This design was run with a modified .lib file in place of the original IHP SG13G2 PDK's. Gate delays, capacitances and power were changed (see the excerpt below), so these are not the results of the original IHP SG13G2. The PDK's .lef, .gds and wire RC files are unchanged.

[src/rtl/instruction_fetch.sv]
// instruction_fetch: program-counter owner and instruction fetch stage.
// It requests one word at a time from instruction memory using a ready
// handshake. It holds the fetched word for decode and advances the PC,
// taking jumps and branches into account, when the core retires it.
module instruction_fetch #(
    parameter logic [31:0] RESET_PC = 32'h0000_0000
) (
    input  logic        clk,
    input  logic        rst,
    output logic        imem_req,
    output logic [31:0] imem_addr,
    input  logic        imem_ready,
    input  logic [31:0] imem_rdata,
    output logic        instr_valid,
    output logic [31:0] instr,
    output logic [5:0]  opcode,
    output logic [31:0] pc,
    output logic [31:0] pc_plus4,
    input  logic        Branch,
    input  logic        Jump,
    input  logic        Zero,
    input  logic        retire,
    output logic [31:0] instr_count
);

    typedef enum logic [1:0] {
        ST_IDLE  = 2'd0,
        ST_FETCH = 2'd1,
        ST_HOLD  = 2'd2
    } state_t;

    state_t      state_q;
    logic [31:0] pc_q;
    logic [31:0] instr_q;
    logic [31:0] count_q;
    logic        req_q;
    logic        valid_q;
    logic [31:0] pc_plus4_d;
    logic [31:0] pc_d;

    // Sign-extended word offset of a conditional branch.
    function automatic logic signed [31:0] branch_offset(input logic [15:0] imm);
        logic signed [31:0] off;
        off = {{14{imm[15]}}, imm, 2'b00};
        return off;
    endfunction

    // Branch target relative to the following instruction; wraps mod 2^32.
    function automatic logic [31:0] branch_target(input logic [31:0] base,
                                                  input logic [15:0] imm);
        logic signed [31:0] off;
        off = branch_offset(imm);
        return base + $unsigned(off);
    endfunction

    // Pseudo-direct jump target: region bits come from pc+4.
    function automatic logic [31:0] jump_target(input logic [3:0]  region,
                                                input logic [25:0] index);
        return {region, index, 2'b00};
    endfunction

    // Sequential successor, computed from the registered PC only.
    always_comb begin
        pc_plus4_d = pc_q + 32'd4;
    end

    // Next PC selection for the held instruction; jump beats branch.
    always_comb begin
        pc_d = pc_plus4_d;
        if (Jump) begin
            pc_d = jump_target(pc_plus4_d[31:28], instr_q[25:0]);
        end else if (Branch && Zero) begin
            pc_d = branch_target(pc_plus4_d, instr_q[15:0]);
        end
    end

    // Fetch FSM: owns state, PC, held instruction, retire count and the
    // registered request/valid outputs.
    always_ff @(posedge clk or posedge rst) begin
        if (rst) begin
            state_q <= ST_IDLE;
            pc_q    <= RESET_PC;
            instr_q <= 32'd0;
            count_q <= 32'd0;
            req_q   <= 1'b0;
            valid_q <= 1'b0;
        end else begin
            case (state_q)
                ST_IDLE: begin
                    state_q <= ST_FETCH;
                    req_q   <= 1'b1;
                    valid_q <= 1'b0;
                end
                ST_FETCH: begin
                    // Wait states are unbounded; the request stays up.
                    if (imem_ready) begin
                        instr_q <= imem_rdata;
                        state_q <= ST_HOLD;
                        req_q   <= 1'b0;
                        valid_q <= 1'b1;
                    end
                end
                ST_HOLD: begin
                    if (retire) begin
                        pc_q    <= pc_d;
                        count_q <= count_q + 32'd1;
                        state_q <= ST_FETCH;
                        req_q   <= 1'b1;
                        valid_q <= 1'b0;
                    end
                end
                default: begin
                    state_q <= ST_IDLE;
                    req_q   <= 1'b0;
                    valid_q <= 1'b0;
                end
            endcase
        end
    end

    assign imem_req    = req_q;
    assign imem_addr   = pc_q;
    assign instr_valid = valid_q;
    assign instr       = instr_q;
    assign opcode      = instr_q[31:26];
    assign pc          = pc_q;
    assign pc_plus4    = pc_plus4_d;
    assign instr_count = count_q;

endmodule

[config.mk]
export PLATFORM = ihp-sg13g2
export DESIGN_NAME = instruction_fetch
export DESIGN_NICKNAME = d
export VERILOG_FILES = /design/src/rtl/instruction_fetch.sv
export SDC_FILE = /design/constraint.sdc
export NUM_CORES = 1
export LEC_CHECK = 0
export ABC_CLOCK_PERIOD_IN_PS = 11700
export BUFFER_PORTS_ARGS = -buffer_cell sg13g2_buf_2
export CAP_MARGIN = 20
export CORE_UTILIZATION = 55
export CTS_CLUSTER_SIZE = 4
export DETAILED_ROUTE_END_ITERATION = 8
export LIB_FILES = /design/modified/sg13g2_stdcell_typ_1p20V_25C.lib
export PLACE_DENSITY = 0.9
export SLEW_MARGIN = 15
export SYNTH_ARGS = -nofsm -noshare
export SYNTH_HDL_FRONTEND = slang
export SYNTH_SLANG_ARGS = --single-unit
[constraint.sdc]
create_clock -name clk -period 11.7 [get_ports clk]
set_input_delay 1.755 -clock clk [delete_from_list [all_inputs] [get_ports clk]]
set_output_delay 1.755 -clock clk [all_outputs]
set_load 0.05 [all_outputs]
[ihp-sg13g2_excerpts/config.mk]
# Excerpt of ihp-sg13g2/config.mk
# A value set with ?= is a default, which the design's own settings replace.
export DONT_USE_CELLS += \
sg13g2_lgcp_1 \
sg13g2_sighold \
sg13g2_slgcp_1 \
sg13g2_dfrbp_2
export IO_PLACER_V ?= Metal2
export IO_PLACER_H ?= Metal3
export MIN_ROUTING_LAYER    ?= Metal2
export MAX_ROUTING_LAYER    ?= Metal5
[ihp-sg13g2_excerpts/tech.lef]
# Excerpt of ihp-sg13g2/lef/sg13g2_tech.lef
LAYER Metal1
  TYPE ROUTING ;
  DIRECTION HORIZONTAL ;
  PITCH 0.42 ;
  WIDTH 0.16 ;
END Metal1
LAYER Metal2
  TYPE ROUTING ;
  DIRECTION VERTICAL ;
  PITCH 0.48 ;
  WIDTH 0.20 ;
END Metal2
LAYER Metal3
  TYPE ROUTING ;
  DIRECTION HORIZONTAL ;
  PITCH 0.42 ;
  WIDTH 0.20 ;
END Metal3
LAYER Metal4
  TYPE ROUTING ;
  DIRECTION VERTICAL ;
  PITCH 0.48 ;
  WIDTH 0.20 ;
END Metal4
LAYER Metal5
  TYPE ROUTING ;
  DIRECTION HORIZONTAL ;
  PITCH 0.42 ;
  WIDTH 0.20 ;
END Metal5
# Excerpt of ihp-sg13g2/lef/sg13g2_stdcell.lef
SITE CoreSite
  CLASS CORE ;
  SIZE 0.48 BY 3.78 ;
END CoreSite
[ihp-sg13g2_excerpts/setRC.tcl]
# Excerpt of ihp-sg13g2/setRC.tcl
# kohm/um and pF/um, for estimates until the routed wires are extracted.
set_layer_rc -layer Metal2 -resistance 2.53519E-03 -capacitance 1.69121E-04
set_layer_rc -layer Metal3 -resistance 1.54329E-03 -capacitance 1.82832E-04
set_layer_rc -layer Metal4 -resistance 6.31424E-04 -capacitance 1.66454E-04
set_layer_rc -layer Metal5 -resistance 6.84051E-04 -capacitance 8.57431E-05
set_wire_rc -signal -resistance 2.07259E-03 -capacitance 1.73072E-04
set_wire_rc -clock -resistance 2.48603E-03 -capacitance 1.44812E-04
[ihp-sg13g2_excerpts/modified/cells.lib]
/* modified .lib (not the original values) */
/* Excerpt of the modified library that the flow read. It holds, for a selection of cell families,
   the type with the most instances after synthesis of the first run. It also covers part of the
   worst setup path after layout of the first run. Delay tables are given for some arcs of that
   path, cut to the rows and columns near its slews and loads. Where several tables fit an arc's
   edges, the slowest sets its delay; tables that set no delay on this path are left out. Further
   tables are examples, with their first few index points only. Other cells, attributes and tables
   are omitted. */
/* /design/modified/sg13g2_stdcell_typ_1p20V_25C.lib (modified) */
library (sg13g2_stdcell_typ_1p20V_25C) {
  delay_model : table_lookup;
  capacitive_load_unit (1,pf);
  leakage_power_unit : "1pW";
  time_unit : "1ns";
  voltage_unit : "1V";
  nom_voltage : 1.2;
  power_lut_template (POWER_7x7ds1) {
    variable_1 : input_transition_time;
    variable_2 : total_output_net_capacitance;
  }
  lu_table_template (TIMING_DELAY_7x7ds1) {
    variable_1 : input_net_transition;
    variable_2 : total_output_net_capacitance;
  }
  power_lut_template (passive_POWER_7x1ds1) {
    variable_1 : input_transition_time;
  }
  cell (sg13g2_a21oi_1) {
    area : 9.072;
    cell_leakage_power : 106.464;
    pin (Y) {
      direction : "output";
      function : "!((A1*A2)+B1)";
      max_capacitance : 0.3;
      timing () {
        related_pin : "A1";
        timing_sense : negative_unate;
        timing_type : combinational;
        cell_rise (TIMING_DELAY_7x7ds1) {
          index_1 ("0.0186, 0.0966");
          index_2 ("0.001, 0.0234, 0.039");
          values ( \
            "0.0694271, 0.26448, 0.397729", \
            "0.107519, 0.31252, 0.446396" \
          );
        }
      }
    }
    pin (A1) {
      direction : "input";
      capacitance : 0.00241114;
    }
    pin (A2) {
      direction : "input";
      capacitance : 0.00243959;
    }
    pin (B1) {
      direction : "input";
      capacitance : 0.00230263;
    }
  }
  cell (sg13g2_and2_1) {
    area : 9.072;
    cell_leakage_power : 154.123;
    pin (X) {
      direction : "output";
      function : "(A*B)";
      max_capacitance : 0.3;
    }
    pin (A) {
      direction : "input";
      capacitance : 0.00292394;
    }
    pin (B) {
      direction : "input";
      capacitance : 0.00291654;
    }
  }
  cell (sg13g2_and2_2) {
    area : 10.8864;
    pin (X) {
      direction : "output";
      function : "(A*B)";
      max_capacitance : 0.6;
      timing () {
        related_pin : "A";
        timing_sense : positive_unate;
        timing_type : combinational;
        cell_rise (TIMING_DELAY_7x7ds1) {
          index_1 ("0.0186, 0.0966, 0.174");
          index_2 ("0.001, 0.0468, 0.078");
          values ( \
            "0.153491, 0.299026, 0.381323", \
            "0.221487, 0.368596, 0.450891", \
            "0.270153, 0.420823, 0.503324" \
          );
        }
      }
    }
    pin (A) {
      direction : "input";
      capacitance : 0.00291944;
    }
    pin (B) {
      direction : "input";
      capacitance : 0.0029362;
    }
  }
  cell (sg13g2_and3_2) {
    area : 12.7008;
    pin (X) {
      direction : "output";
      function : "(A*B*C)";
      max_capacitance : 0.6;
      timing () {
        related_pin : "C";
        timing_sense : positive_unate;
        timing_type : combinational;
        cell_rise (TIMING_DELAY_7x7ds1) {
          index_1 ("0.0186, 0.0966, 0.174, 0.3294");
          index_2 ("0.001, 0.0468");
          values ( \
            "0.233771, 0.400032", \
            "0.289912, 0.456691", \
            "0.332703, 0.501807", \
            "0.400253, 0.575724" \
          );
        }
      }
    }
    pin (A) {
      direction : "input";
      capacitance : 0.00293763;
    }
    pin (B) {
      direction : "input";
      capacitance : 0.00290255;
    }
    pin (C) {
      direction : "input";
      capacitance : 0.00290702;
    }
  }
  cell (sg13g2_and4_1) {
    area : 14.5152;
    pin (X) {
      direction : "output";
      function : "(A*B*C*D)";
      max_capacitance : 0.3;
      timing () {
        related_pin : "C";
        timing_sense : positive_unate;
        timing_type : combinational;
        cell_rise (TIMING_DELAY_7x7ds1) {
          index_1 ("0.0186, 0.0966, 0.174");
          index_2 ("0.001, 0.0234");
          values ( \
            "0.253716, 0.409328", \
            "0.306652, 0.462804", \
            "0.346999, 0.505298" \
          );
        }
      }
    }
    pin (A) {
      direction : "input";
      capacitance : 0.00272524;
    }
    pin (B) {
      direction : "input";
      capacitance : 0.00287016;
    }
    pin (C) {
      direction : "input";
      capacitance : 0.00286487;
    }
    pin (D) {
      direction : "input";
      capacitance : 0.00287402;
    }
  }
  cell (sg13g2_buf_1) {
    area : 7.2576;
    cell_leakage_power : 161.063;
    pin (X) {
      direction : "output";
      function : "A";
      max_capacitance : 0.3;
      internal_power () {
        related_pin : "A";
        rise_power (POWER_7x7ds1) {
          index_1 ("0.0186, 0.0966");
          index_2 ("0.001, 0.0234, 0.039");
          values ( \
            "0.0100002, 0.0107177, 0.0106993", \
            "0.00952534, 0.0101134, 0.0102478" \
          );
        }
      }
    }
    pin (A) {
      direction : "input";
      capacitance : 0.00264817;
    }
  }
  cell (sg13g2_buf_2) {
    area : 9.072;
    pin (X) {
      direction : "output";
      function : "A";
      max_capacitance : 0.6;
      timing () {
        related_pin : "A";
        timing_sense : positive_unate;
        timing_type : combinational;
        cell_rise (TIMING_DELAY_7x7ds1) {
          index_1 ("0.0186, 0.0966");
          index_2 ("0.001, 0.0468");
          values ( \
            "0.0543863, 0.122416", \
            "0.0907031, 0.159781" \
          );
        }
      }
    }
    pin (A) {
      direction : "input";
      capacitance : 0.00306453;
    }
  }
  cell (sg13g2_dfrbpq_1) {
    area : 48.9888;
    cell_leakage_power : 622.83;
    pin (Q) {
      direction : "output";
      function : "IQ";
      max_capacitance : 0.3;
      timing () {
        related_pin : "CLK";
        timing_sense : non_unate;
        timing_type : rising_edge;
        cell_rise (TIMING_DELAY_7x7ds1) {
          index_1 ("0.0186, 0.0966");
          index_2 ("0.001, 0.0234, 0.039");
          values ( \
            "0.153186, 0.217125, 0.259575", \
            "0.190005, 0.254508, 0.297071" \
          );
        }
      }
    }
    pin (CLK) {
      direction : "input";
      capacitance : 0.0026312;
      internal_power () {
        rise_power (passive_POWER_7x1ds1) {
          index_1 ("0.0186, 0.0966");
          values ( \
            "0.0154655, 0.0149247" \
          );
        }
      }
    }
    pin (D) {
      direction : "input";
      capacitance : 0.00134864;
    }
    pin (RESET_B) {
      direction : "input";
      capacitance : 0.00483233;
    }
    ff (IQ,IQN) {
      clear : "RESET_B'";
      clocked_on : "CLK";
      next_state : "D";
    }
  }
  cell (sg13g2_inv_1) {
    area : 5.4432;
    cell_leakage_power : 91.9847;
    pin (Y) {
      direction : "output";
      function : "!(A)";
      max_capacitance : 0.3;
      timing () {
        related_pin : "A";
        timing_sense : negative_unate;
        timing_type : combinational;
        cell_rise (TIMING_DELAY_7x7ds1) {
          index_1 ("0.0186, 0.0966, 0.174");
          index_2 ("0.001, 0.0234, 0.039");
          values ( \
            "0.0207703, 0.0857459, 0.129418", \
            "0.0402317, 0.128653, 0.174065", \
            "0.0499539, 0.16264, 0.213349" \
          );
        }
      }
    }
    pin (A) {
      direction : "input";
      capacitance : 0.00232263;
    }
  }
  cell (sg13g2_mux2_1) {
    area : 18.144;
    cell_leakage_power : 327.631;
    pin (X) {
      direction : "output";
      function : "(!S*A0)+(S*A1)";
      max_capacitance : 0.3;
      timing () {
        related_pin : "A0";
        timing_sense : positive_unate;
        timing_type : combinational;
        cell_rise (TIMING_DELAY_7x7ds1) {
          index_1 ("0.0186, 0.0966");
          index_2 ("0.001, 0.0234, 0.039");
          values ( \
            "0.106535, 0.201764, 0.261622", \
            "0.154424, 0.250102, 0.31009" \
          );
        }
      }
      internal_power () {
        related_pin : "S";
        rise_power (POWER_7x7ds1) {
          index_1 ("0.0186, 0.0966");
          index_2 ("0.001, 0.0234");
          values ( \
            "0.0147951, 0.0154155", \
            "0.0146463, 0.0152352" \
          );
        }
      }
    }
    pin (A0) {
      direction : "input";
      capacitance : 0.00261372;
    }
    pin (A1) {
      direction : "input";
      capacitance : 0.00271153;
    }
    pin (S) {
      direction : "input";
      capacitance : 0.00474729;
    }
  }
  cell (sg13g2_nand2_1) {
    area : 7.2576;
    cell_leakage_power : 122.681;
    pin (Y) {
      direction : "output";
      function : "!(A*B)";
      max_capacitance : 0.3;
    }
    pin (A) {
      direction : "input";
      capacitance : 0.00331882;
    }
    pin (B) {
      direction : "input";
      capacitance : 0.00342484;
    }
  }
  cell (sg13g2_nand3b_1) {
    area : 12.7008;
    pin (Y) {
      direction : "output";
      function : "!(!A_N*B*C)";
      max_capacitance : 0.3;
      timing () {
        related_pin : "C";
        timing_sense : negative_unate;
        timing_type : combinational;
        cell_fall (TIMING_DELAY_7x7ds1) {
          index_1 ("0.0186, 0.0966");
          index_2 ("0.001, 0.0234, 0.039");
          values ( \
            "0.0650535, 0.212016, 0.312688", \
            "0.0920394, 0.245107, 0.346319" \
          );
        }
      }
    }
    pin (A_N) {
      direction : "input";
      capacitance : 0.00255594;
    }
    pin (B) {
      direction : "input";
      capacitance : 0.00341905;
    }
    pin (C) {
      direction : "input";
      capacitance : 0.00343832;
    }
  }
  cell (sg13g2_nor2_1) {
    area : 7.2576;
    cell_leakage_power : 70.485;
    pin (Y) {
      direction : "output";
      function : "!(A+B)";
      max_capacitance : 0.3;
    }
    pin (A) {
      direction : "input";
      capacitance : 0.00240214;
    }
    pin (B) {
      direction : "input";
      capacitance : 0.00230606;
    }
  }
  cell (sg13g2_nor3_2) {
    area : 16.3296;
    pin (Y) {
      direction : "output";
      function : "!(A+B+C)";
      max_capacitance : 0.6;
      timing () {
        related_pin : "B";
        timing_sense : negative_unate;
        timing_type : combinational;
        cell_rise (TIMING_DELAY_7x7ds1) {
          index_1 ("0.0186, 0.0966, 0.174, 0.3294");
          index_2 ("0.001, 0.0468");
          values ( \
            "0.0711673, 0.296335", \
            "0.098168, 0.328337", \
            "0.114186, 0.357143", \
            "0.133999, 0.412144" \
          );
        }
      }
    }
    pin (A) {
      direction : "input";
      capacitance : 0.00455016;
    }
    pin (B) {
      direction : "input";
      capacitance : 0.00454392;
    }
    pin (C) {
      direction : "input";
      capacitance : 0.00440176;
    }
  }
  cell (sg13g2_o21ai_1) {
    area : 9.072;
    cell_leakage_power : 181.095;
    pin (Y) {
      direction : "output";
      function : "!((A1+A2)*B1)";
      max_capacitance : 0.3;
      timing () {
        related_pin : "A1";
        timing_sense : negative_unate;
        timing_type : combinational;
        cell_rise (TIMING_DELAY_7x7ds1) {
          index_1 ("0.0186, 0.0966");
          index_2 ("0.001, 0.0234, 0.039");
          values ( \
            "0.0862255, 0.288479, 0.426969", \
            "0.122999, 0.330281, 0.469137" \
          );
        }
      }
    }
    pin (A1) {
      direction : "input";
      capacitance : 0.00313554;
    }
    pin (A2) {
      direction : "input";
      capacitance : 0.00310676;
    }
    pin (B1) {
      direction : "input";
      capacitance : 0.00298496;
    }
  }
  cell (sg13g2_or4_1) {
    area : 14.5152;
    cell_leakage_power : 106.734;
    pin (X) {
      direction : "output";
      function : "(A+B+C+D)";
      max_capacitance : 0.3;
      timing () {
        related_pin : "A";
        timing_sense : positive_unate;
        timing_type : combinational;
        cell_rise (TIMING_DELAY_7x7ds1) {
          index_1 ("0.0186, 0.0966, 0.174");
          index_2 ("0.001, 0.0234");
          values ( \
            "0.0695765, 0.141307", \
            "0.113949, 0.185522", \
            "0.144611, 0.217456" \
          );
        }
      }
    }
    pin (A) {
      direction : "input";
      capacitance : 0.00274312;
    }
    pin (B) {
      direction : "input";
      capacitance : 0.00264698;
    }
    pin (C) {
      direction : "input";
      capacitance : 0.00261225;
    }
    pin (D) {
      direction : "input";
      capacitance : 0.00252523;
    }
  }
  cell (sg13g2_tielo) {
    area : 7.2576;
    cell_leakage_power : 50.9062;
    pin (L_LO) {
      direction : "output";
      function : "0";
    }
  }
  cell (sg13g2_xnor2_1) {
    area : 14.5152;
    cell_leakage_power : 218.139;
    pin (Y) {
      direction : "output";
      function : "!(A^B)";
      max_capacitance : 0.3;
      timing () {
        related_pin : "B";
        timing_sense : positive_unate;
        timing_type : combinational;
        when : "A";
        cell_fall (TIMING_DELAY_7x7ds1) {
          index_1 ("0.0186, 0.0966, 0.174, 0.3294");
          index_2 ("0.001, 0.0234");
          values ( \
            "0.123737, 0.280687", \
            "0.178808, 0.339908", \
            "0.214567, 0.377657", \
            "0.265835, 0.433464" \
          );
        }
      }
    }
    pin (A) {
      direction : "input";
      capacitance : 0.00427256;
    }
    pin (B) {
      direction : "input";
      capacitance : 0.00386712;
    }
  }
}
The following results are with the modified .lib, not the original.
Yosys cells after proc, flatten, opt, wreduce, memory -nomap -nowiden --
Cells that the tools add are included.
Storage, ports and cells: register bits after elaboration 100, input bits 39, output and inout bits 168, logic and storage cells 29
Cells by class: add/sub/neg operators 3, equality and inequality tests 4, mux-type cells 11, reduce and logical (&&, ||, !) cells 5
Operators with widths (count):
- 2-to-1 mux 32 bit | 2
- adder 32 x 1 -> 32 bit, second input constant | 1
- adder 32 x 3 -> 32 bit, second input constant | 1
- adder 32 bit | 1
- one-hot mux 2 bit (3 select lines) | 1
- AND reduction 2 bit | 3
- 2-to-1 mux 1 bit | 4
- 2-to-1 mux 2 bit | 2
- != test 2 bit, second input constant | 2
- one-hot mux 1 bit (3 select lines) | 1
- == test 2 x 1 -> 1 bit, second input constant | 1
- == test 2 bit, second input constant | 1
- zero test 2 bit | 1
- one-hot mux 1 bit (2 select lines) | 1
- logical AND 1 bit | 1

Longest topological paths before layout --
Gate-level depths: netlist of the first run.
depth after elaboration 4, mapped depth 17, depth with buffers taken out 13

Least setup slack after synthesis of the first run --
Ideal clock, no wire load.
path type in2reg, from input port retire, to register count_q[31] (netlist: instr_count[31]), library setup time 139 ps, arrival 5504 ps, data required time 11561 ps, setup slack 6057 ps, stages on the path 13, buffers on the path 1, path through nand3b_1 buf_4 nor3_2 and4_2 and4_2 and3_2 and4_2 and4_1 and4_2 and3_2 and2_2 nand4_1 xnor2_1
Between the ends: longest elaborated chain between the ends 1
Ends and longest elaborated chain:
- from (decl) | line 22 | input logic retire,
- AND reduction 2 bit (no line)
- to (signal assigned) | line 106 | count_q <= count_q + 32'd1;
- to (decl) | line 35 | logic [31:0] count_q;
No other way between the ends. A chain may end at the register's enable or synchronous reset.

Final worst setup path of the first run --
Same ends and word-level chain as after synthesis.

Cells and area after synthesis of the first run, for the excerpt's cell types --
Instances and area:
- buf_1 | count 126, total area 914.5 µm²
- dfrbpq_1 | count 96, total area 4702.9 µm²
- o21ai_1 | count 80, total area 725.8 µm²
- nand2_1 | count 80, total area 580.6 µm²
- nor2_1 | count 64, total area 464.5 µm²
- mux2_1 | count 61, total area 1106.8 µm²
- xnor2_1 | count 59, total area 856.4 µm²
- inv_1 | count 49, total area 266.7 µm²
- a21oi_1 | count 48, total area 435.5 µm²
- and2_1 | count 16, total area 145.2 µm²
- and4_1 | count 10, total area 145.2 µm²
- or4_1 | count 9, total area 130.6 µm²
- nand3b_1 | count 6, total area 76.2 µm²
- and3_2 | count 2, total area 25.4 µm²
- nor3_2 | count 1, total area 16.3 µm²
- and2_2 | count 1, total area 10.9 µm²
- tielo | count 1, total area 7.3 µm²
- other types (15) | count 234, total area 2613.6 µm²
- total | count 943, total area 13224.2 µm²

Slew, load and delay along the final worst setup path of the first run --
Extracted parasitics: loads include the wires, and delays are computed at the effective capacitance, not at the whole load.
Start of the path: path type in2reg, input arrival 1.7550 ns
Arc by arc:
- buf_2 | pins A -> X, edges rise -> rise, input wire delay 0.0001 ns, input transition 0.0002 ns, output load 0.0148 pF, arc delay 0.0662 ns, output arrival 1.8213 ns
- nand3b_1 | pins C -> Y, edges rise -> fall, input wire delay 0.0001 ns, input transition 0.0385 ns, output load 0.0098 pF, arc delay 0.1300 ns, output arrival 1.9513 ns
- nor3_2 | pins B -> Y, edges fall -> rise, input wire delay 0.0001 ns, input transition 0.1182 ns, output load 0.0202 pF, arc delay 0.2006 ns, output arrival 2.1520 ns
- and4_2 | pins D -> X, edges rise -> rise, input wire delay 0.0003 ns, input transition 0.1820 ns, output load 0.0184 pF, arc delay 0.4828 ns, output arrival 2.6351 ns
- and4_2 | pins D -> X, edges rise -> rise, input wire delay 0.0001 ns, input transition 0.1319 ns, output load 0.0123 pF, arc delay 0.4320 ns, output arrival 3.0672 ns
- and3_2 | pins C -> X, edges rise -> rise, input wire delay 0.0001 ns, input transition 0.1094 ns, output load 0.0174 pF, arc delay 0.3568 ns, output arrival 3.4241 ns
- and4_2 | pins D -> X, edges rise -> rise, input wire delay 0.0001 ns, input transition 0.1125 ns, output load 0.0211 pF, arc delay 0.4576 ns, output arrival 3.8818 ns
- and4_1 | pins C -> X, edges rise -> rise, input wire delay 0.0002 ns, input transition 0.1414 ns, output load 0.0139 pF, arc delay 0.4206 ns, output arrival 4.3025 ns
- and4_2 | pins D -> X, edges rise -> rise, input wire delay 0.0001 ns, input transition 0.1491 ns, output load 0.0157 pF, arc delay 0.4552 ns, output arrival 4.7579 ns
- and3_2 | pins C -> X, edges rise -> rise, input wire delay 0.0001 ns, input transition 0.1216 ns, output load 0.0192 pF, arc delay 0.3701 ns, output arrival 5.1281 ns
- and2_2 | pins A -> X, edges rise -> rise, input wire delay 0.0003 ns, input transition 0.1188 ns, output load 0.0183 pF, arc delay 0.2914 ns, output arrival 5.4198 ns
- nand4_1 | pins D -> Y, edges rise -> fall, input wire delay 0.0001 ns, input transition 0.1042 ns, output load 0.0044 pF, arc delay 0.1490 ns, output arrival 5.5690 ns
- xnor2_1 | pins B -> Y, edges fall -> fall, input wire delay 0.0000 ns, input transition 0.1045 ns, output load 0.0019 pF, arc delay 0.1888 ns, output arrival 5.7577 ns
At the end point: arrival 5.7578 ns, data required time 11.8921 ns, setup slack 6.1343 ns

The following results are with the modified .lib, not the original.
==> results of run 1 <==
-- synthesized netlist by cell type (all sizes together), types with 25 or more instances --
library cell	count	area (um^2)
xor2	25	362.9
nor3	25	234.1
mux2	61	1107
dfrbpq	96	4703
nand3	41	372.0
buf	127	929.0
nand2	80	580.6
o21ai	80	725.8
nor2	64	464.5
xnor2	59	856.4
a21oi	48	435.5
a22oi	25	271.2
inv	49	266.7
-- power groups by stage --
stage	logic, W	registers (W)	clock network [W]
after global routing	0.00141	0.000907	0.000478
after CTS	0.00133	0.000894	0.000466
after global placement	0.00131	0.000893	0
after floorplan	0.000852	0.00104	0
final	0.00134	0.000894	0.000461
after detailed placement	0.00133	0.000898	0
-- worst min path at each step --
stage | start | endpoint | slack [ns] | depth (start not counted)
2_1_floorplan | imem_addr[5]$_DFFE_PP0P_ | imem_addr[5]$_DFFE_PP0P_ | 0.46 | 2
3_3_place_gp | instr_count[31]$_DFFE_PP0P_ | instr_count[31]$_DFFE_PP0P_ | 0.32 | 1
3_5_place_dp | instr_count[31]$_DFFE_PP0P_ | instr_count[31]$_DFFE_PP0P_ | 0.33 | 1
4_1_cts | instr_count[31]$_DFFE_PP0P_ | instr_count[31]$_DFFE_PP0P_ | 0.33 | 1
5_1_grt | instr_count[9]$_DFFE_PP0P_ | instr_count[9]$_DFFE_PP0P_ | 0.35 | 1
6_report | instr_count[31]$_DFFE_PP0P_ | instr_count[31]$_DFFE_PP0P_ | 0.33 | 1
-- metal layers --
metal   up-vias  part of all wire (%)
Metal5        -                 0.042
Metal4        2                   5.1
Metal3      312                    42
Metal2     3306                    53
Metal1     3664                     -
-- final cells by class --
class	count	area (um^2)	share of cell area, %
Tie cell	6	43.55	0.2798
Clock buffer	17	749.3	4.815
Timing Repair Buffer	292	2482	15.95
Inverter	49	266.7	1.714
Sequential cell	96	4703	30.22
Multi-Input combinational cell	670	7319	47.03
-- cell families after synthesis --
logic type | count (synthesis) | synth area share (%)
other cells | 1 | 0.05488
mux | 61 | 8.369
xor+xnor | 84 | 9.220
compound gates | 183 | 13.89
buf+inv | 176 | 9.042
simple gates | 342 | 23.86
flops | 96 | 35.56
-- registers in the layout, indices dropped and copies added (netlist names) --
signal and count:
imem_addr 30, instr 32, instr_count 32, instr_valid 1, state_q 1
-- worst max-delay path, cell delays in order --
cell      delay (ns)
buf_2           0.07
nand3b_1        0.13
nor3_2          0.20
and4_2          0.48
and4_2          0.43
and3_2          0.36
and4_2          0.46
and4_1          0.42
and4_2          0.46
and3_2          0.37
and2_2          0.29
nand4_1         0.15
xnor2_1         0.19
-- metrics by stage --
stage	worst slack, ns	instance area (um^2)	power, W	utilization [%]
after floorplan	6.057	13260	0.001892	-
after global placement	5.958	14810	0.002199	63.39
after detailed placement	5.856	14810	0.002225	63.39
after CTS	6.172	15560	0.002692	66.60
after global routing	5.913	15560	0.002798	66.60
final	6.134	15560	0.002691	66.60
==> results.md, run 1 <==
- In this run the worst setup path begins at retire.
- The most critical setup path has its endpoint at instr_count[31]$_DFFE_PP0P_.
- The count of unique library cells instantiated by Yosys is 32.
- The Metal4 demand-to-capacity share in global routing is 0.3089%.
- The width of the die is 190.1 um.
- The count of yosys warnings during synthesis is 1.
- Tap insertion was completed with 0 tapcells.
- The checks that failed: max-fanout violations.
- For this design the total switching power over the nets is 0.0008968 W.
- The fraction of final layout cells with drive strength greater than 1 is 19.91%.
- The final RePlAce weighted congestion is 0.5823.
- The final setup skew is 0.02098 ns.
- In the detailed route, the total length drawn on Metal4 is 1607 um.
- The clock drives 96 sinks.
- Using the TritonRoute via totals, the vias-per-cell ratio works out to 6.446.
- Global routing consumed, on the Metal2 layer, 29.85% of the routing resources.
- The count of placed standard cells in the final layout, fillers left out is 1130.
- The max-fanout violation count is 1.
- The number of DRC markers in iteration 0 is 572.
- Entering global routing, the biggest net connects 17 pins.
- The number of antenna violations at the first check in global routing is 0.
- The floorplan step defined a die boundary enclosing 36120 um^2.
- Of all nets on the critical path, the largest fanout is 4.
- The number of inserted diodes is 0.
- For the worst setup path, the data arrival time is 5.76 ns.
- The clock network fraction of total power is 17.1%.
- The setup check on the worst reg-to-reg path leaves a slack of 7.33 ns.
- The final sum of negative setup slack is 0 ns.
- The area of the core region is 23370 um^2.
- Detailed routing placed a total of 13110 um of wire on Metal3.
- The clock-pin slew of the registers on the worst-case setup and hold paths is 0.03 ns.
- The number of buffers inserted by hold repair at cts is 0.
- The synthesized area per cell is 14.02 um^2.
- The synthesized instance count is 943.
- The Metal3 usage is 17.16%.
- The routed wire length is 31220 um.
- Timing would allow up to 0.1797 GHz.
- The worst setup path is launched from an input pin.
- Relative to the synthesized area, the layout overhead comes to 17.68%.
- Fill cells in the final layout number 1169.
- The critical register-to-register path startpoint is imem_addr[5]$_DFFE_PP0P_.
- The total of cells resized after clock tree synthesis is 0.
- During placement, the flow inserted port buffers numbering 200.
- Detailed placement ended at an HPWL of 25140 um.
- The overall routing resource usage is 11.47%.
- The TritonCTS clock tree is done.
- In the layout the commonest cells are 200 x buf_2, 96 x dfrbpq_1, 92 x buf_1, 80 x nand2_1, 80 x o21ai_1.
- The endpoint class of the critical path is a flop.
- Combinational cells account for 49.7% of the total power.
- The clock passes through at most 2 buffers.
- The hold violation total from the final report was 0.
- The worst hold margin is 0.3254 ns.
- The portion of the post-synthesis area used by sequential elements is 35.56%.
- The worst-case IR drop observed on VDD is 2.844 mV.
- For the worst setup path, the data required time is 11.89 ns.
- The total number of H-tree levels is 4.
- For this block, wires on Metal2 add up to 16490 um.
- For this configuration, the core starts out at a cell density of 56.59%.
- The max capacitance violation total is 0.
- Net switching is 33.32% of the power.
- The wire length of the first global-routing pass is 48960 um.
- Per report_power, the sequential group accounts for 33.2% of the total.
- The routed layout has 7284 vias.
- The run finished, with violations left.
- In this run the cell area of the synthesized design comes to 13230 um^2.
- Setup violations remaining at the end of the flow were counted as 0.
- The type of the worst setup path is in -> reg.
- The via count of the first global-routing pass is 7158.
- For this run, the leading register cell type out of synthesis is dfrbpq_1.
- The die is 190.1 um tall.
- The library cell used most frequently in the layout, excluding fill and tap cells, is buf_2.
- The total congestion overflow is 0.
- The worst reg-to-reg path cell count is 13.
- In this run the critical register-to-register path is captured at imem_addr[27]$_DFFE_PP0P_.
- In this run, synthesis produced a sequential element count of 96.
- Cell internal power was estimated by the tool at 0.001794 W.
- The first detailed-routing pass ran for 5 iterations.
- Power spread over the standard cell area amounts to 172.9 nW/um^2.
- The analysis attributes to cell leakage a power of 603.6 nW.
- After floorplanning, the core was divided into 40 placement rows.
- The number of clock buffers inserted by TritonCTS is 17.
- The top-level I/O count is 207.
- The count of final max-slew check failures came to 0.
- After layout, the minimum clock period comes to 5.566 ns.
- In the final design database the tool counted 1171 nets.
- The worst min-delay path class is reg -> reg.
- Setup repair after global routing left no endpoint under its margin.
- Dividing the detail-routed wire length by the instance count gives 27.63 um.
- After clock tree synthesis, the setup repair step added 0 buffers.
- The period utilization is 47.57%.
- The root buffer cell chosen for the clock tree is buf_8.
- For the pin with the worst max-slew slack, the measured transition is 0.8311 ns.
- For this run, design rule violations remaining after detail routing come to 0.
- After detailed placement, the design holds a cell count of 1113.
- The post-detailed-route count of antenna-violating nets is 0.
- The tightest slew margin relative to the limit is 66.85%.
- In this run the most used layer during global routing was Metal2.
- Clock latency on the worst-skew pair, taken at its later pin, is 0.31 ns.
Power figures use the tool's default switching activity.
==> inputs of run 2 (changes only) <==
--- a/config.mk
+++ b/config.mk
@@ -5,14 +5,15 @@
 export SDC_FILE = /design/constraint.sdc
 export NUM_CORES = 1
 export LEC_CHECK = 0
-export ABC_CLOCK_PERIOD_IN_PS = 11700
+export ABC_AREA = 1
+export ABC_CLOCK_PERIOD_IN_PS = 5400
 export BUFFER_PORTS_ARGS = -buffer_cell sg13g2_buf_2
 export CAP_MARGIN = 20
-export CORE_UTILIZATION = 55
+export CORE_UTILIZATION = 54
 export CTS_CLUSTER_SIZE = 4
 export DETAILED_ROUTE_END_ITERATION = 8
 export LIB_FILES = /design/modified/sg13g2_stdcell_typ_1p20V_25C.lib
-export PLACE_DENSITY = 0.9
+export PLACE_DENSITY = 0.91
 export SLEW_MARGIN = 15
 export SYNTH_ARGS = -nofsm -noshare
 export SYNTH_HDL_FRONTEND = slang
==> constraint.sdc (replaced) <==
create_clock -name clk -period 5.4 [get_ports clk]
set_input_delay 0.81 -clock clk [delete_from_list [all_inputs] [get_ports clk]]
set_output_delay 0.81 -clock clk [all_outputs]
set_load 0.05 [all_outputs]
The following results are with the modified .lib, not the original.
==> results.md, run 2 <==
- The achievable clock frequency is 0.2400 GHz.
- The TritonCTS sink count was 96 (unchanged).
- The worst reg-to-reg path cell count was 38 (+25).
- The combinational share of power is 48.8% (-0.9 points).
- The length of routed Metal3 wiring was 11400 um (-13%).
- The synthesized-area fraction occupied by ao, oa, aoi and oai cells was 9.611% (-4.3 points).
- The wire length of the first global-routing pass is 40690 um (-17%).
- The cell at the slowest stage of the critical path is dfrbpq_1.
- The number of nets in the final layout is 1127 (-3.8%).
- The data required time of the critical path was 4.59 ns (-7.30 ns).
- The number of buffers inserted to repair setup after CTS is 0 (unchanged).
- The Metal4 wirelength from detailed routing is 1093 um (-32%).
- The final design utilization was 68.21% (+1.6 points).
- The number of buffers inserted by hold repair at cts came to 0 (unchanged).
- The peak supply drop is 14.60 mV (+410%).
- The die area is 32330 um^2 (-11%).
- The worst stage delay on the critical path is 0.24 ns (-0.24 ns).
- The deepest clock path buffer count is 2 (unchanged).
- The clock network fraction of total power is 17.3% (+0.2 points).
- The via count is 6191 (-15%).
- The worst setup slack for register-to-register paths is 1.69 ns (-5.64 ns).
- The period utilization is 77.15%.
- The share of synthesized cell area in and, or, nand and nor gates is 30.29% (+6.4 points).
- In the layout the commonest cells are 200 x buf_2, 190 x nor2_1, 133 x inv_1, 96 x dfrbpq_1, 88 x nand2_1.
- The slew of the pin with the lowest slew margin is 0.3899 ns (-0.4412 ns).
- The max-fanout violation count is 1 (unchanged).
- The instance count on the critical path is 27 (+14).
- The tap cell count is 0 (unchanged).
- The pin count of the biggest net entering global routing is 17 (unchanged).
- The die extent in y is 179.8 um (-5.4%).
- The worst register-to-register path begins at imem_addr[2]$_DFFE_PP0P_.
- The width of the die was 179.8 um (-5.4%).
- The via count of the first global-routing pass is 6170 (-14%).
- The synthesized area per cell is 12.82 um^2 (-8.6%).
- The final reports fail on max-fanout violations.
- The number of clock buffers inserted by TritonCTS is 17 (unchanged).
- The count of final max-slew check failures is 0 (unchanged).
- The fill cell instance count of the final layout is 984 (-16%).
- The combined buffer and inverter count along the critical path is 4 (+3).
- The leakage power total was 507.4 nW (-16%).
- The final-report setup violation count is 0 (unchanged).
- The final RePlAce weighted congestion was 0.5722 (-1.7%).
- The nature of the critical path startpoint is a flop.
- Setup repair after global routing left no endpoint under its margin.
- The total non-filler cell area in the finished layout is 13780 um^2 (-11%).
- The half-perimeter wire length after detailed placement came to 21670 um (-14%).
- The largest total area in the synthesized netlist belongs to dfrbpq_1.
- The final setup skew is 0.01273 ns (-0.008246 ns).
- The TritonCTS clock tree is done.
- Relative to the synthesized area, the layout overhead comes to 21.73%.
- The switching power of the nets is 0.001979 W (+120%).
- The most common flop cell mapped by yosys is dfrbpq_1.
- The share of power burned in registers came to 33.9% (+0.7 points).
- The proportion of synthesized area in mux cells is 1.763% (-6.6 points).
- The worst endpoint data arrival time came to 3.36 ns (-2.40 ns).
- The count of yosys warnings during synthesis is 1 (unchanged).
- By startpoint and endpoint, the worst setup path is classified as reg -> out.
- The routed wire length is 26780 um (-14%).
- For hold timing, the worst endpoint is instr_count[31]$_DFFE_PP0P_.
- The average wire per cell in the routed design was 24.66 um (-11%).
- The initial core utilization is 56.03% (-0.56 points).
- The run finished, with violations left.
- The count of input and output buffers is 200 (unchanged).
- The total power divided by cell area is 421.0 nW/um^2 (+140%).
- The final sum of negative setup slack is 0 ns (unchanged).
- The clock-pin slew of the registers on the worst-case setup and hold paths is 0.03 ns (about the same).
- The total number of H-tree levels is 4 (unchanged).
- The portion of the post-synthesis area used by sequential elements came to 41.54% (+6.0 points).
- The synthesized instance count is 883 (-6.4%).
- The tightest slew margin relative to the limit came to 84.45% (+18 points).
- The number of DRC markers in iteration 0 is 488 (-15%).
- The total congestion overflow is 0 (unchanged).
- The fraction of final layout cells with drive strength greater than 1 was 24.31% (+4.4 points).
- The highest fanout seen on the critical path is 8 (+4).
- By area, the combinational part of the netlist is dominated by simple AND/OR/NAND/NOR gates.
- The count of unique library cells instantiated by Yosys is 30 (-6.3%).
- The cell that appears most often on the critical path is nor2_2.
- The post-synthesis instance area was 11320 um^2 (-14%).
- The top-area cell type share of the netlist area came to 41.54% (+6.0 points).
- The instance count along the most critical hold path is 1 (unchanged).
- The overall routing resource usage was 10.94% (-0.53 points).
- The max capacitance violation total came to 0 (unchanged).
- The cell sitting at the root of the clock tree is a buf_8.
- Ranked by total cell area, the synthesized netlist is headed by dfrbpq_1 42%, nor2_1 12%, inv_1 6.4%.
- Leaving out fill and tap cells, the most frequent cell in the layout is buf_2.
- The synthesized flop and latch total came to 96 (unchanged).
- The post-detailed-route count of antenna-violating nets came to 0 (unchanged).
- The mean number of vias per cell is 5.701 (-12%).
- The switching share of power was 34.10% (+0.78 points).
- The number of inserted diodes is 0 (unchanged).
- The path class of the tightest hold or removal check is reg -> reg.
- The hold violation total from the final report is 0 (unchanged).
- The detailed-router iteration count before antenna repair was 5 (unchanged).
- After synthesis, the most frequently instantiated cells are 190 x nor2_1, 133 x inv_1, 96 x dfrbpq_1, 88 x nand2_1, 65 x buf_1.
- The total of cells resized after clock tree synthesis came to 0 (unchanged).
- Broken down by cell family, the worst path's largest delay share belongs to simple AND/OR/NAND/NOR gates.
- The post-route Metal2 wirelength came to 14280 um (-13%).
- The top-level I/O count is 207 (unchanged).
- The most numerous cell in the Yosys netlist is nor2_1.
- The remaining routing DRC violations is 0 (unchanged).
- The post-detailed-placement cell area came to 13030 um^2 (-12%).
- The parity-gate share of the synthesized area counting xor and xnor cells is 5.898% (-3.3 points).
- The startpoint identified for the worst hold timing path is instr_count[31]$_DFFE_PP0P_.
- The cell internal power dissipation is 0.003823 W (+110%).
- The placement row count is 37 (-7.5%).
- The clock insertion delay at the later pin of the skew report is 0.31 ns (about the same).
- The minimum clock period after layout is 4.166 ns.
- In this run the critical register-to-register path is captured at imem_addr[31]$_DFFE_PP0P_.
- The worst setup path is captured at an output port.
- The number of antenna violations at the first check in global routing is 0 (unchanged).
- The area of the core region is 20210 um^2 (-14%).
[run 2: changes by cell type in the layout (fill, tap and decap cells not counted), moves of 23 or more]
cell	delta
nor2_1	+126
inv_1	+84
mux2_1	-50
o21ai_1	-47
buf_1	-45
nor2b_1	+28
nand3_1	-25
nor2_2	+23
[run 2: metrics by stage]
step                      power [W]  cells  worst slack [ns]  hold WS, ns
after global placement     0.004730   1069             1.765       0.3031
after detailed placement   0.004775   1069             1.590       0.3128
after global routing       0.006038   1086            0.8103       0.3343
final                      0.005802   1086             1.234       0.3149
after floorplan            0.004019    888             1.771       0.4378
after CTS                  0.005801   1086             1.246       0.3211
[run 2: worst max path at each step]
stage,from,to,slack [ns]
after detailed placement,imem_addr[2]$_DFFE_PP0P_,pc_plus4[31],1.59
after floorplan,imem_addr[2]$_DFFE_PP0P_,pc_plus4[31],1.77
after CTS,imem_addr[2]$_DFFE_PP0P_,pc_plus4[31],1.25
final,imem_addr[2]$_DFFE_PP0P_,pc_plus4[31],1.23
after global placement,imem_addr[2]$_DFFE_PP0P_,pc_plus4[31],1.77
after global routing,imem_addr[2]$_DFFE_PP0P_,pc_plus4[31],0.81
[run 2: power by group through the flow]
stage          Clock, W  Sequential [W]  Combinational (W)
6_report        0.00101         0.00197            0.00283
4_1_cts         0.00101         0.00197            0.00282
3_5_place_dp          0         0.00197            0.00280
5_1_grt         0.00104         0.00200            0.00300
3_3_place_gp          0         0.00196            0.00277
2_1_floorplan         0         0.00233            0.00168
[run 2: area by class of cell]
cell class	count	area [um^2]	area share (%)
inverters	136	745.7	5.411
tie cells	6	43.55	0.3160
repair buffers	247	2156	15.64
flip-flops and latches	96	4703	34.12
clock buffers	17	749.3	5.437
multi-input cells	584	5385	39.07
[run 2: logic make-up (layout without fill, tap and decap cells)]
kind of cell | Yosys count | in the layout
multiplexers | 11 | 11
AND/OR/NAND/NOR | 419 | 419
XOR/XNOR | 46 | 46
flip-flops | 96 | 96
other | 1 | 6
AO/OA/AOI/OAI | 108 | 108
buffers and inverters | 202 | 400
[run 2: layer usage]
layer | GRT usage [%] | vias up | part of all wire (%)
Metal3 | 16.83 | 213 | 43
Metal5 | 0 | - | 0.041
Metal2 | 27.95 | 2785 | 53
Metal4 | 0.1538 | 2 | 4.1
Metal1 | - | 3191 | -
==> inputs of run 3 (changes only) <==
--- a/config.mk
+++ b/config.mk
@@ -6,7 +6,7 @@
 export NUM_CORES = 1
 export LEC_CHECK = 0
 export ABC_AREA = 1
-export ABC_CLOCK_PERIOD_IN_PS = 5400
+export ABC_CLOCK_PERIOD_IN_PS = 4300
 export BUFFER_PORTS_ARGS = -buffer_cell sg13g2_buf_2
 export CAP_MARGIN = 20
 export CORE_UTILIZATION = 54
==> constraint.sdc (replaced) <==
create_clock -name clk -period 4.3 [get_ports clk]
set_input_delay 0.645 -clock clk [delete_from_list [all_inputs] [get_ports clk]]
set_output_delay 0.645 -clock clk [all_outputs]
set_load 0.05 [all_outputs]
The following results are with the modified .lib, not the original.
==> results.md, run 3 (synthesis results as in run 2) <==
- The slew of the pin with the lowest slew margin is 0.3431 ns (-0.04681 ns).
- The post-detailed-route count of antenna-violating nets is 0 (unchanged).
- The Metal4 demand-to-capacity share in global routing is 0.09786% (-0.056 points).
- The pin count of the biggest net entering global routing was 17 (unchanged).
- Counting I/O delays and the setup requirement, the final critical path takes 3.882 ns.
- STA classifies the critical path startpoint as a flop.
- The initial core utilization came to 56.03% (unchanged).
- The total number of H-tree levels is 4 (unchanged).
- The TritonCTS clock tree is done.
- The number of inserted diodes is 0 (unchanged).
- The clock insertion delay at the later pin of the skew report came to 0.31 ns (about the same).
- The deepest clock path buffer count is 2 (unchanged).
- The total congestion overflow is 0 (unchanged).
- The detailed-router iteration count before antenna repair is 5 (unchanged).
- The total power divided by cell area is 526.7 nW/um^2 (+25%).
- The worst endpoint data arrival time is 3.24 ns (-0.12 ns).
- The type of the worst setup path is reg -> out.
- The cell at the root of the clock tree is buf_8.
- The data required time of the critical path came to 3.65 ns (-0.94 ns).
- The TritonCTS sink count came to 96 (unchanged).
- The tap cell count came to 0 (unchanged).
- The instance count along the most critical hold path came to 1 (unchanged).
- The top-level I/O count is 207 (unchanged).
- The final RePlAce weighted congestion was 0.5670 (-0.91%).
- The peak supply drop is 6.297 mV (-57%).
- The Metal2 track utilization from global routing came to 28.53% (+0.59 points).
- The clock-pin slew of the registers on the worst-case setup and hold paths is 0.03 ns (about the same).
- The worst setup path is captured at an output port.
- The count of final max-slew check failures is 0 (unchanged).
- The most common cell after layout, fill and taps aside is buf_2.
- The total power draw was 0.007272 W (+25%).
- The wire length of the first global-routing pass came to 41000 um (+0.76%).
- The routed wire length is 26940 um (+0.59%).
- The number of nets in the final layout is 1129 (+0.18%).
- The final reports fail on max-fanout violations.
- The die area is 32330 um^2 (unchanged).
- The tightest slew margin relative to the limit is 86.32% (+1.9 points).
- The placement row count was 37 (unchanged).
- The period utilization is 90.28%.
- The final-report setup violation count is 0 (unchanged).
- The max capacitance violation total came to 0 (unchanged).
- The average wire per cell in the routed design is 24.76 um (+0.40%).
- The overall routing resource usage is 11.07% (+0.13 points).
- The worst min-delay path class is reg -> reg.
- The worst setup slack for register-to-register paths came to 0.65 ns (-1.04 ns).
- In the layout the commonest cells are 200 x buf_2, 190 x nor2_1, 133 x inv_1, 94 x dfrbpq_1, 87 x nand2_1.
- The max-fanout violation count is 1 (unchanged).
- The hold violation total from the final report is 0 (unchanged).
- The achievable clock frequency is 0.2576 GHz.
- The width of the die is 179.8 um (unchanged).
- The leakage power total is 504.1 nW (-0.64%).
- The Metal3 usage is 16.88% (+0.055 points).
- The final setup skew was 0.01088 ns (-0.001855 ns).
- The mean number of vias per cell is 5.722 (+0.36%).
- The worst hold margin is 0.3061 ns (-0.008780 ns).
- The area of the core region came to 20210 um^2 (unchanged).
- The via count of the first global-routing pass is 6145 (-0.41%).
- The remaining routing DRC violations is 0 (unchanged).
- The final design utilization is 68.33% (+0.13 points).
- Setup repair after global routing left no endpoint under its margin.
- The final sum of negative setup slack is 0 ns (unchanged).
- The fraction of final layout cells with drive strength greater than 1 was 24.63% (+0.32 points).
- The via count is 6225 (+0.55%).
- The half-perimeter wire length after detailed placement is 21970 um (+1.4%).
- The number of antenna violations at the first check in global routing is 0 (unchanged).
- The worst reg-to-reg path cell count is 30 (-21%).
- The number of DRC markers in iteration 0 is 416 (-15%).
- The highest fanout seen on the critical path is 8 (unchanged).
- The die extent in y came to 179.8 um (unchanged).
- The relative area change from synthesis to final layout is 21.96%.
- The busiest layer in global routing is Metal2.
- The flow ran to the end, but the final reports show violations.
- The number of clock buffers inserted by TritonCTS was 17 (unchanged).
- The count of input and output buffers is 200 (unchanged).
==> run 3: changes by cell type in the layout (fill, tap and decap cells not counted) <==
cell / delta
buf_1: +2
nor2b_2: +1
nor2b_1: -1
nand2_1: -1
dfrbpq_2: +2
dfrbpq_1: -2
nand2_2: +1
==> run 3: layout make-up <==
type | count | area [um^2]
clock buffers | 17 | 749.3
tie cells | 6 | 43.55
fillers | 992 | 6399
inverters | 136 | 745.7
repair buffers | 249 | 2170
multi-input cells | 584 | 5392
flip-flops and latches | 96 | 4707
==> run 3: worst paths after layout <==
| check | to | start |
|---|---|---|
| setup / recovery | pc_plus4[31] | imem_addr[2]$_DFFE_PP0P_ |
| max in group asynchronous | imem_addr[18]$_DFFE_PP0P_ | rst |
| hold / removal | instr_count[31]$_DFFE_PP0P_ | instr_count[31]$_DFFE_PP0P_ |
| setup reg to reg | instr_count[31]$_DFFE_PP0P_ | instr_count[1]$_DFFE_PP0P_ |
| min in group asynchronous | imem_addr[2]$_DFFE_PP0P_ | rst |
| hold reg to reg | instr_count[31]$_DFFE_PP0P_ | instr_count[31]$_DFFE_PP0P_ |
==> run 3: per-stage QoR <==
stage | setup WS (ns) | instances | instance area, um^2
2_1_floorplan | 0.7055 | 888 | 11360
3_3_place_gp | 0.8336 | 1068 | 13030
3_5_place_dp | 0.6580 | 1068 | 13030
4_1_cts | 0.3103 | 1085 | 13770
5_1_grt | 0.01058 | 1088 | 13810
6_report | 0.4179 | 1088 | 13810
==> run 3: where the power goes <==
group / internal (W) / switching (W)
Combinational: 0.00155 / 0.00200
Sequential: 0.00227 / 0.000199
Clock: 0.000977 / 0.000271
Total: 0.00480 / 0.00247
==> run 3: worst max-delay path: stages (launching register included) <==
cell,delay (ns)
dfrbpq_2,0.22
nand2_2,0.08
nor2b_2,0.10
nand2_2,0.08
nor2_2,0.09
nand3_1,0.15
nor2_2,0.12
nand2_1,0.07
inv_2,0.05
nand2_2,0.07
nor3_2,0.12
nand3_1,0.14
nor2_2,0.14
nand3_1,0.11
nor2_2,0.09
nand3_1,0.10
nor2_2,0.08
nand3_1,0.11
nor2b_2,0.12
nand2_2,0.08
nor2_2,0.09
nand2_1,0.07
inv_1,0.06
nand2_1,0.08
nor2b_2,0.08
xnor2_1,0.19
inv_1,0.08
buf_2,0.14
==> run 3: repair_timing <==
action	in CTS	in global routing
hold buffers	0	0
resized for setup	0	4
setup buffers	0	3
setup endpoints to repair	0	2
==> run 3: layer usage <==
layer | up-vias | part of all wire [%] | wire length [um]
Metal5 | - | 0.34 | 91
Metal4 | 11 | 4.8 | 1294
Metal3 | 238 | 42 | 11340
Metal2 | 2773 | 53 | 14210
Metal1 | 3203 | - | -
